$ cat src/rtl/control_unit.sv
// control_unit: registered RV64I-subset instruction decoder driving register file, immediate, muxes, ALU and data memory
module control_unit #(
  parameter int WORDSIZE = 64,
  parameter int INSTRUCTION_SIZE = 32
) (
  input  logic                        clk,
  input  logic                        reset,
  input  logic [INSTRUCTION_SIZE-1:0] instruction,
  output logic [4:0]                  cu_rf_addr_a,
  output logic [4:0]                  cu_rf_addr_b,
  output logic [4:0]                  cu_rf_write_addr,
  output logic                        cu_rf_write_en,
  output logic [WORDSIZE-1:0]         cu_immediate,
  output logic                        cu_mux_0_sel,
  output logic                        cu_mux_1_sel,
  output logic                        cu_mux_2_sel,
  output logic [2:0]                  cu_alu_operation,
  output logic                        cu_dm_write_en
);
  localparam logic [6:0] OP_LOAD  = 7'b0000011;
  localparam logic [6:0] OP_STORE = 7'b0100011;
  localparam logic [6:0] OP_R     = 7'b0110011;
  localparam logic [6:0] OP_I     = 7'b0010011;
  localparam logic [6:0] OP_LUI   = 7'b0110111;
  logic [6:0] opcode;
  logic [2:0] funct3;
  logic funct7_b5;
  logic is_load, is_store, is_r, is_i, is_lui;
  logic [WORDSIZE-1:0] imm_i, imm_s, imm_u, imm_d;
  logic [2:0] alu_op, alu_d;
  logic m0_d, m1_d, m2_d, rf_we_d, dm_we_d;
  assign opcode    = instruction[6:0];
  assign funct3    = instruction[14:12];
  assign funct7_b5 = instruction[30];
  assign is_load   = opcode == OP_LOAD;
  assign is_store  = opcode == OP_STORE;
  assign is_r      = opcode == OP_R;
  assign is_i      = opcode == OP_I;
  assign is_lui    = opcode == OP_LUI;
  assign imm_i = {{(WORDSIZE-12){instruction[31]}}, instruction[31:20]};
  assign imm_s = {{(WORDSIZE-12){instruction[31]}}, instruction[31:25], instruction[11:7]};
  assign imm_u = {{(WORDSIZE-32){instruction[31]}}, instruction[31:12], 12'b0};
  // Combinational decode; funct7[5] only turns add into sub for R-type, while it selects sra for both
  always_comb begin
    alu_op = funct3 == 3'b000 ? {2'b00, is_r & funct7_b5} :
             funct3 == 3'b111 ? 3'b010 :
             funct3 == 3'b110 ? 3'b011 :
             funct3 == 3'b100 ? 3'b100 :
             funct3 == 3'b001 ? 3'b101 :
             funct3 == 3'b101 ? {2'b11, funct7_b5} : 3'b000;
    alu_d   = (is_r | is_i) ? alu_op : 3'b000;
    imm_d   = (is_load | is_i) ? imm_i : is_store ? imm_s : is_lui ? imm_u : '0;
    m0_d    = is_lui;
    m1_d    = is_load | is_store | is_i | is_lui;
    m2_d    = is_load;
    rf_we_d = is_load | is_r | is_i | is_lui;
    dm_we_d = is_store;
  end
  // Register every output; reset clears all of them and wins over decode
  always_ff @(posedge clk) begin
    if (reset) begin
      cu_rf_addr_a     <= '0;
      cu_rf_addr_b     <= '0;
      cu_rf_write_addr <= '0;
      cu_rf_write_en   <= 1'b0;
      cu_immediate     <= '0;
      cu_mux_0_sel     <= 1'b0;
      cu_mux_1_sel     <= 1'b0;
      cu_mux_2_sel     <= 1'b0;
      cu_alu_operation <= '0;
      cu_dm_write_en   <= 1'b0;
    end else begin
      cu_rf_addr_a     <= instruction[19:15];
      cu_rf_addr_b     <= instruction[24:20];
      cu_rf_write_addr <= instruction[11:7];
      cu_rf_write_en   <= rf_we_d;
      cu_immediate     <= imm_d;
      cu_mux_0_sel     <= m0_d;
      cu_mux_1_sel     <= m1_d;
      cu_mux_2_sel     <= m2_d;
      cu_alu_operation <= alu_d;
      cu_dm_write_en   <= dm_we_d;
    end
  end
endmodule

$ cat config.mk
export PLATFORM = ihp-sg13g2
export DESIGN_NAME = control_unit
export DESIGN_NICKNAME = d
export VERILOG_FILES = /design/src/rtl/control_unit.sv
export SDC_FILE = /design/constraint.sdc
export NUM_CORES = 1
export LEC_CHECK = 0
export ABC_AREA = 1
export BUFFER_PORTS_ARGS = -buffer_cell sg13g2_buf_4
export CORE_MARGIN = 18
export CORE_UTILIZATION = 44
export CTS_BUF_LIST = sg13g2_buf_8
export CTS_CLUSTER_DIAMETER = 40
export DETAILED_ROUTE_END_ITERATION = 10
export HOLD_SLACK_MARGIN = 0.06
export PLACE_DENSITY = 0.77
export SLEW_MARGIN = 15
export SYNTH_ARGS = -nofsm -noshare
export SYNTH_HDL_FRONTEND = slang
export SYNTH_SLANG_ARGS = --single-unit
$ cat constraint.sdc
create_clock -name clk -period 0.9 [get_ports clk]
set_input_delay 0.045 -clock clk [delete_from_list [all_inputs] [get_ports clk]]
set_output_delay 0.045 -clock clk [all_outputs]
set_load 0.05 [all_outputs]
## After elaboration in Yosys (flattened, before gate mapping)

Cells that the tools add are included.

- Bits in registers: 87
- Output and inout port bits: 87
- Logic and storage cells: 45

- Equal/unequal tests: 10
- Muxes and demuxes: 9
- Bitwise gates (word level): 10
- Reductions and logical operators: 4

Operators with widths:

| kind | number |
|---|---|
| $mux 64 | 3 |
| $eq 7x6->1 const B | 3 |
| $eq 3x3->1 const B | 4 |
| $mux 3 | 3 |
| $or 1x1->1 | 8 |
| $eq 7x2->1 const B | 1 |
| $eq 7x5->1 const B | 1 |
| $reduce_or 5->1 | 1 |
| $mux 2 | 2 |
| $eq 3x1->1 const B | 1 |
| $logic_not 3->1 | 1 |
| $reduce_or 3->1 | 1 |
| $reduce_or 2->1 | 1 |
| $and 1x1->1 | 1 |
| $mux 1 | 1 |
| $not 1->1 | 1 |

## Depth between registers and ports, before layout

Gate-level depths: netlist of run 1.

- Depth after elaboration: 7
- Mapped depth: 8

## Worst setup path after synthesis of run 1

Ideal clock, no wire load.

- Kind: flip-flop to output port
- Start: reg, netlist name cu_immediate[62]
- End: out cu_immediate[32]
- Arrival time: 0.792 ns
- Data required time: 0.855 ns
- Path slack: 0.063 ns
- Stages on the path, launching flop included: 2
- Cells stage by stage: dfrbpq_1 > buf_1

RTL lines:

| item | line | source |
|---|---|---|
| end: declaration | 13 | `output logic [WORDSIZE-1:0] cu_immediate,` |

==> flow_summary.json, run 1 <==
{
  "status": "finished clean",
  "dieArea_sq_mm": 0.0175,
  "clock-sinks": 55,
  "fanout_violations": 0,
  "gp_congestion": 0.567,
  "clkPwrFrac": 0.253,
  "stdcell_area_sq_mm": 0.00682,
  "ys_types": 21,
  "finalCritPeriodShare": 0.975,
  "leakage_nw": 210,
  "grt_pass1_vias": 1877,
  "hpwlAfterDp_um": 7490,
  "tightestPinTransition_ns": 0.169,
  "slew_violations": 0,
  "antenna_found_initial": 0,
  "metal2_length_um": 5670,
  "crit_type": "reg -> out",
  "grt_pass1_wl_um": 14000,
  "cts-root-buf": "buf_8",
  "ys_ff_latch": 55,
  "cts_tree": "done",
  "seq_power_share": 0.662,
  "combPwrFrac": 0.085,
  "cts_buffers": 9,
  "worstSetupEndpointType": "primary output",
  "intPower_mw": 4.31,
  "arrival_ns": 0.83,
  "die_y_um": 132,
  "layout-drive-gt1-share": 0.373,
  "max_freq_mhz": 1140,
  "avgSynthCellArea_sq_um": 18.4,
  "instances_no_fill": 413,
  "dp_slack_ns": -0.00717,
  "coreArea_sq_mm": 0.00903,
  "crit_slowest_cell": "dfrbpq_2",
  "p_total_mw": 5.08,
  "grt_max_degree": 9,
  "dpl_cell_area_sq_mm": 0.00606,
  "layout_commonest_cell": "buf_4",
  "num_vias": 1792,
  "dp_cells": 373,
  "wl_per_cell_um": 23.4,
  "hold_viol": 0,
  "io_buffers": 120,
  "detail_route.vias_per_cell": 4.34,
  "rsz0062_at_grt": "true",
  "routed_wl_um": 9680,
  "post-route-util": 0.755,
  "nNetsFinal": 448,
  "power.density_mw_per_mm2": 744,
  "start_kind": "flip-flop",
  "dieWidth_um": 132,
  "worstPathRequired_ns": 0.85,
  "min_period_ns": 0.877,
  "dr_wl_metal4_um": 42,
  "p_switching_mw": 0.768,
  "syn_inst": 221,
  "syn_area_sq_mm": 0.00407,
  "peakVddDrop_v": 0.00568,
  "io_pins": 121,
  "nWellTaps": 0,
  "diodes": 0,
  "htreeDepth": 3,
  "drv_cap": 0,
  "grt_usage": 0.0761,
  "firstDrtPassIters": 4,
  "drc_errors": 0,
  "area_delta_synth_final_pct": 67.4,
  "start_util": 0.451,
  "metal3WireLength_um": 3980,
  "postRouteAntennaNets": 0,
  "worst_hold_slack_ns": 0.0913,
  "setup_viol": 0,
  "hold_path_class": "in -> reg",
  "grt_overflow": 0,
  "slew-limit-headroom": 0.932,
  "path_clk_slew_ns": 0.03,
  "rows": 25,
  "path_max_fanout": 8,
  "swShare": 0.151,
  "crit_path_max_incr_delay_ns": 0.22,
  "ys_seq_area_frac": 0.661,
  "fin_tns_setup_ns": 0,
  "final_cell_mix": "buf_4 (115), tiehi (55), dfrbpq_1 (54), nand2_1 (48), dlygate4sd3_1 (27)",
  "yosys_warnings": 1,
  "drt-initial-drc-count": 136,
  "cp_cell_sequence": "buf_8, buf_4, buf_8, buf_4",
  "setup_ws_ns": 0.0228,
  "clockBufferDepth": 2
}
## registers in the layout, summed over array words and instances (netlist names)
signal,flops
cu_rf_write_en,1
cu_alu_operation,3
cu_rf_write_addr,5
cu_mux_2_sel,1
cu_rf_addr_b,5
cu_rf_addr_a,5
cu_immediate,32
cu_mux_1_sel,1
cu_mux_0_sel,1
cu_dm_write_en,1
## cells in the mapped netlist
| cell type | instances | area share |
|---|---|---|
| a21oi_1 | 1 | 0.0022 |
| a22oi_1 | 1 | 0.0027 |
| and3_1 | 1 | 0.0031 |
| buf_1 | 36 | 0.064 |
| buf_16 | 1 | 0.011 |
| buf_2 | 1 | 0.0022 |
| buf_4 | 1 | 0.0036 |
| dfrbpq_1 | 55 | 0.66 |
| inv_1 | 14 | 0.019 |
| inv_4 | 2 | 0.0053 |
| nand2_1 | 48 | 0.086 |
| nand2_2 | 10 | 0.027 |
| nand3_1 | 8 | 0.018 |
| nor2_1 | 7 | 0.012 |
| nor2b_1 | 19 | 0.042 |
| nor2b_2 | 1 | 0.0031 |
| nor3_1 | 9 | 0.020 |
| nor3_2 | 2 | 0.0080 |
| nor4_1 | 2 | 0.0053 |
| o21ai_1 | 1 | 0.0022 |
| tiehi | 1 | 0.0018 |
## critical path, delay by kind of cell, from the launching register on
kind                   cells  cell delay, ns
DFF                        1            0.22
buffers and inverters      4            0.44
## final timing paths
check,slack [ns],cells after the start,end,from
max,0.02,4,cu_immediate[40],cu_immediate[62]
min,0.09,3,cu_rf_write_en,instruction[5]
## metal layers
| layer | global-route usage | share of wire |
|---|---|---|
| Metal2 | 0.209 | 0.58 |
| Metal3 | 0.109 | 0.41 |
| Metal4 | 0 | 0.0043 |
| Metal5 | 0 | 0 |
## logic make-up (layout without fill, tap and decap cells)
family	after synthesis	count (layout)	synth area share
flip-flops	55	55	0.661
buffers and inverters	55	193	0.105
other	1	55	0.00178
AND/OR/NAND/NOR	107	107	0.225
AO/OA/AOI/OAI	3	3	0.00712
## what timing repair did
item / CTS / global route
setup buffers: 0 / 3
setup endpoints to repair: 8 / 14
hold buffers: 27 / 0
hold endpoints to repair: 42 / 0
resized for setup: 5 / 5
## layout make-up
type                            instances  area, sq um
Fill cell                             376         2210
Sequential cell                        55         2700
Timing Repair Buffer                  167         2460
Multi-Input combinational cell        110          947
Inverter                               16         98.0
Clock buffer                            9          212
Tie cell                               55          399
Clock inverter                          1         5.44
## power by group through the flow
stage / combinational (mW) / clock [mW] / sequential (mW)
after global routing: 0.460 / 1.40 / 3.36
after global placement: 0.342 / 0 / 3.39
after CTS: 0.422 / 1.32 / 3.36
after floorplan: 0.0989 / 0 / 3.46
final: 0.429 / 1.29 / 3.36
after detailed placement: 0.345 / 0 / 3.39
(Power assumes the default switching activity.)
==> inputs of run 2 (changes only) <==
Settings changed: BUFFER_PORTS_ARGS -buffer_cell sg13g2_buf_4 to default, CORE_ASPECT_RATIO from default to 1.5, CORE_MARGIN 18 to 22, DONT_BUFFER_PORTS from default to 1, PLACE_DENSITY 0.77 to 0.62.
==> flow_summary.json, run 2 (same netlist as run 1, synthesis figures left out) <==
{
  "status": "complete, but fails checks",
  "violations": "hold timing",
  "crit_path_max_incr_delay_ns": 0.39,
  "setup_ws_ns": 0.0513,
  "rows": 30,
  "p_total_mw": 4.93,
  "grt_pass1_vias": 1501,
  "fin_tns_setup_ns": 0,
  "slew-limit-headroom": 0.895,
  "detail_route.vias_per_cell": 4.65,
  "path_max_fanout": 6,
  "cts_buffers": 9,
  "fanout_violations": 0,
  "cts_hold_buffers": 42,
  "io_pins": 121,
  "area_delta_synth_final_pct": 30.6,
  "cts_tree": "done",
  "hold_path_class": "in -> reg",
  "metal2_length_um": 4890,
  "worst_hold_slack_ns": -0.0648,
  "crit_type": "in -> reg",
  "power.density_mw_per_mm2": 926,
  "io_buffers": 0,
  "coreArea_sq_mm": 0.00887,
  "worstPathRequired_ns": 0.95,
  "grt_pass1_wl_um": 11600,
  "path_clk_slew_ns": 0.03,
  "worstSetupEndpointType": "flip-flop",
  "drt-initial-drc-count": 53,
  "routed_wl_um": 7900,
  "diodes": 0,
  "cts-root-buf": "buf_8",
  "nWellTaps": 0,
  "min_period_ns": 0.849,
  "regMostFlops": "cu_immediate",
  "final_cell_mix": "tiehi (55), dfrbpq_1 (54), nand2_1 (47), dlygate4sd3_1 (41), nor2b_1 (19)",
  "htreeDepth": 3,
  "arrival_ns": 0.90,
  "dieWidth_um": 123,
  "grt_usage": 0.0569,
  "start_util": 0.459,
  "largest_reg_flops": 32,
  "hold_viol": 6,
  "wl_per_cell_um": 26.0,
  "stdcell_area_sq_mm": 0.00532,
  "drv_cap": 0,
  "clockBufferDepth": 2,
  "drc_errors": 0,
  "hold_start": "reset",
  "min_path_cells": 1,
  "layout_commonest_cell": "tiehi",
  "layout-drive-gt1-share": 0.112,
  "metal3WireLength_um": 3000,
  "clock-sinks": 55,
  "antenna_found_initial": 0,
  "peakVddDrop_v": 0.00560,
  "gp_congestion": 0.552,
  "die_y_um": 162,
  "setup_viol": 0,
  "highest_layer": "Metal4",
  "finalCritPeriodShare": 0.943,
  "cp_cell_sequence": "nand2_1, nor3_2, nand2_2, nor3_1, dlygate4sd3_1",
  "firstDrtPassIters": 4,
  "slew_violations": 0,
  "dieArea_sq_mm": 0.0198,
  "grt_overflow": 0,
  "dp_slack_ns": 0.0522,
  "dpl_cell_area_sq_mm": 0.00440,
  "start_kind": "input port",
  "hpwlAfterDp_um": 6120,
  "nNetsFinal": 339,
  "max_freq_mhz": 1180,
  "tightestPinTransition_ns": 0.263,
  "hold_end": "cu_immediate[7]",
  "grt_max_degree": 26,
  "num_vias": 1414,
  "leakage_nw": 259,
  "postRouteAntennaNets": 0,
  "crit_slowest_cell": "dlygate4sd3_1",
  "dr_wl_metal4_um": 17
}
run 2: cell count changes in the layout (fill, tap and decap cells not counted), moves of 2 or more:
cell,previous run,this run
buf_4,115,2
dlygate4sd3_1,27,41
buf_8,19,11
buf_1,12,8
buf_16,0,3
buf_2,3,1
run 2: worst max path at each step:
| stage | from | end | slack (ns) | cells past startpoint |
|---|---|---|---|---|
| floorplan | cu_immediate[62] | cu_immediate[32] | 0.06 | 1 |
| global placement | instruction[0] | cu_immediate[20] | 0.08 | 7 |
| detailed placement | instruction[0] | cu_immediate[18] | 0.05 | 7 |
| CTS | instruction[0] | cu_alu_operation[0] | 0.02 | 6 |
| global route | instruction[0] | cu_alu_operation[1] | -0.006 | 5 |
| finish | instruction[0] | cu_alu_operation[2] | 0.05 | 5 |
run 2: per-layer routing:
layer | vias to the layer above | global-route usage
Metal2 | 597 | 0.163
Metal5 | - | 0
Metal1 | 809 | -
Metal4 | 0 | 0
Metal3 | 8 | 0.0767
run 2: where the power goes:
| part | switching [mW] | internal (mW) |
|---|---|---|
| sequential | 0.0860 | 3.35 |
| clock | 0.529 | 0.738 |
| combinational | 0.0916 | 0.127 |
| total | 0.707 | 4.22 |
run 2: cell type report:
type	count	area (sq um)
clock buffers	9	212
clock inverters	1	5.44
fillers	474	3550
inverters	16	98.0
multi-input cells	110	947
flip-flops and latches	55	2700
tie cells	55	399
repair buffers	58	963
run 2: per-stage QoR:
step | utilization | std cells
after global routing | 0.600 | 304
final | 0.600 | 304
after CTS | 0.597 | 302
after global placement | 0.496 | 250
after floorplan | - | 275
after detailed placement | 0.496 | 250
run 2: timing repair:
action                                  CTS  global route
endpoints found under the hold margin    54             7
setup buffers                             0             3
gates resized for setup                   0             3
endpoints found under the setup margin    0             3
run 2: critical path, delay by kind of cell:
family	cells	cell delay, ns
simple gates	4	0.46
buf+inv	1	0.39
==> inputs of run 3 (changes only) <==
Settings changed: REMOVE_ABC_BUFFERS from default to 1.
==> flow_summary.json, run 3 (same netlist as run 1, synthesis figures left out) <==
{
  "gp_congestion": 0.550,
  "slew_violations": 0,
  "largest_reg_flops": 32,
  "instances_no_fill": 314,
  "firstDrtPassIters": 4,
  "cts_buffers": 9,
  "grt_pass1_wl_um": 12000,
  "peakVddDrop_v": 0.0113,
  "metal3_usage": 0.0728,
  "cpMostUsedCell": "dlygate4sd3_1",
  "io_buffers": 0,
  "cts_tree": "done",
  "fin_tns_setup_ns": 0,
  "htreeDepth": 3,
  "grt_usage": 0.0585,
  "path_max_fanout": 3,
  "wl_per_cell_um": 26.0,
  "max_freq_mhz": 1120,
  "path_clk_slew_ns": 0.03,
  "metal2_usage": 0.176,
  "hpwlAfterDp_um": 6040,
  "die_y_um": 162,
  "worstPathRequired_ns": 0.96,
  "post-route-util": 0.613,
  "clockBufferDepth": 2,
  "dpl_cell_area_sq_mm": 0.00442,
  "setup_viol": 0,
  "cp_top_family": "buffers and inverters",
  "postRouteAntennaNets": 0,
  "crit_slowest_cell": "dlygate4sd3_1",
  "regMostFlops": "cu_immediate",
  "num_vias": 1454,
  "finalCritPeriodShare": 0.990,
  "p_total_mw": 4.99,
  "drt-initial-drc-count": 78,
  "grt_pass1_vias": 1528,
  "arrival_ns": 0.95,
  "antenna_found_initial": 0,
  "final_cell_mix": "tiehi (55), dfrbpq_1 (54), nand2_1 (47), dlygate4sd3_1 (46), inv_1 (21)",
  "slew-limit-headroom": 0.902,
  "dieWidth_um": 123,
  "busiest_layer": "Metal2",
  "coreArea_sq_mm": 0.00887,
  "min_period_ns": 0.891,
  "layout_commonest_cell": "tiehi",
  "start_kind": "input port",
  "grt_overflow": 0,
  "crit_type": "in -> reg",
  "power.density_mw_per_mm2": 918,
  "fanout_violations": 0,
  "diodes": 0,
  "nNetsFinal": 343,
  "dp_cells": 250,
  "detail_route.vias_per_cell": 4.63,
  "drv_cap": 0,
  "use_metal4": 0.000239,
  "layout-drive-gt1-share": 0.115,
  "clock-sinks": 55,
  "area_delta_synth_final_pct": 33.5,
  "hold_path_class": "in -> reg",
  "cp_cell_sequence": "dlygate4sd3_1, nor3_1, dlygate4sd3_1",
  "nWellTaps": 0,
  "stdcell_area_sq_mm": 0.00544,
  "routed_wl_um": 8160,
  "worstSetupEndpointType": "flip-flop",
  "tightestPinTransition_ns": 0.246,
  "grt_max_degree": 24,
  "drc_errors": 0,
  "status": "finished clean",
  "hold_viol": 0,
  "crit_buf_inv": 2,
  "leakage_nw": 254,
  "io_pins": 121,
  "cts-root-buf": "buf_8",
  "dieArea_sq_mm": 0.0198,
  "crit_path_max_incr_delay_ns": 0.39,
  "rows": 30,
  "start_util": 0.459
}
## run 3: worst paths after layout
path	cells past startpoint	startpoint	to	slack, ns
hold / removal	3	instruction[6]	cu_rf_write_en	0.07
setup / recovery	3	instruction[13]	cu_alu_operation[2]	0.009
## run 3: metal layers
layer / up-vias / wire length [um]
Metal4: 0 / 40
Metal3: 16 / 2990
Metal5: - / 0
Metal2: 621 / 5130
Metal1: 817 / -
## run 3: final cells by class
class | instances | area [sq um]
fill | 464 | 3430
clock buffer | 9 | 212
sequential | 55 | 2700
multi-input combinational | 110 | 947
clock inverter | 7 | 38.1
timing repair buffer | 62 | 1050
inverter | 16 | 98.0
tie | 55 | 399
## run 3: where the power goes
part           switching (mW)  total [mW]  internal, mW
Clock                   0.579        1.34         0.760
Combinational          0.0916       0.218         0.127
Sequential             0.0848        3.44          3.35
Total                   0.755        4.99          4.24
## run 3: stage by stage
stage	setup WS (ns)	hold WS (ns)
finish	0.00864	0.0684
global route	-0.0116	0.0792
CTS	0.0172	0.0604
detailed placement	0.0420	0.109
global placement	0.0783	0.105
floorplan	-3.85	0.0978
## run 3: tightest hold or removal path: stages
cell and delay, ns:
nor3_1 0.04, nand3_1 0.05, nand3_1 0.07
## run 3: repair_timing
item,in CTS,in global routing
gates resized for setup,0,1
hold buffers,46,0
setup buffers,0,2
setup endpoints to repair,0,6
endpoints found under the hold margin,54,0
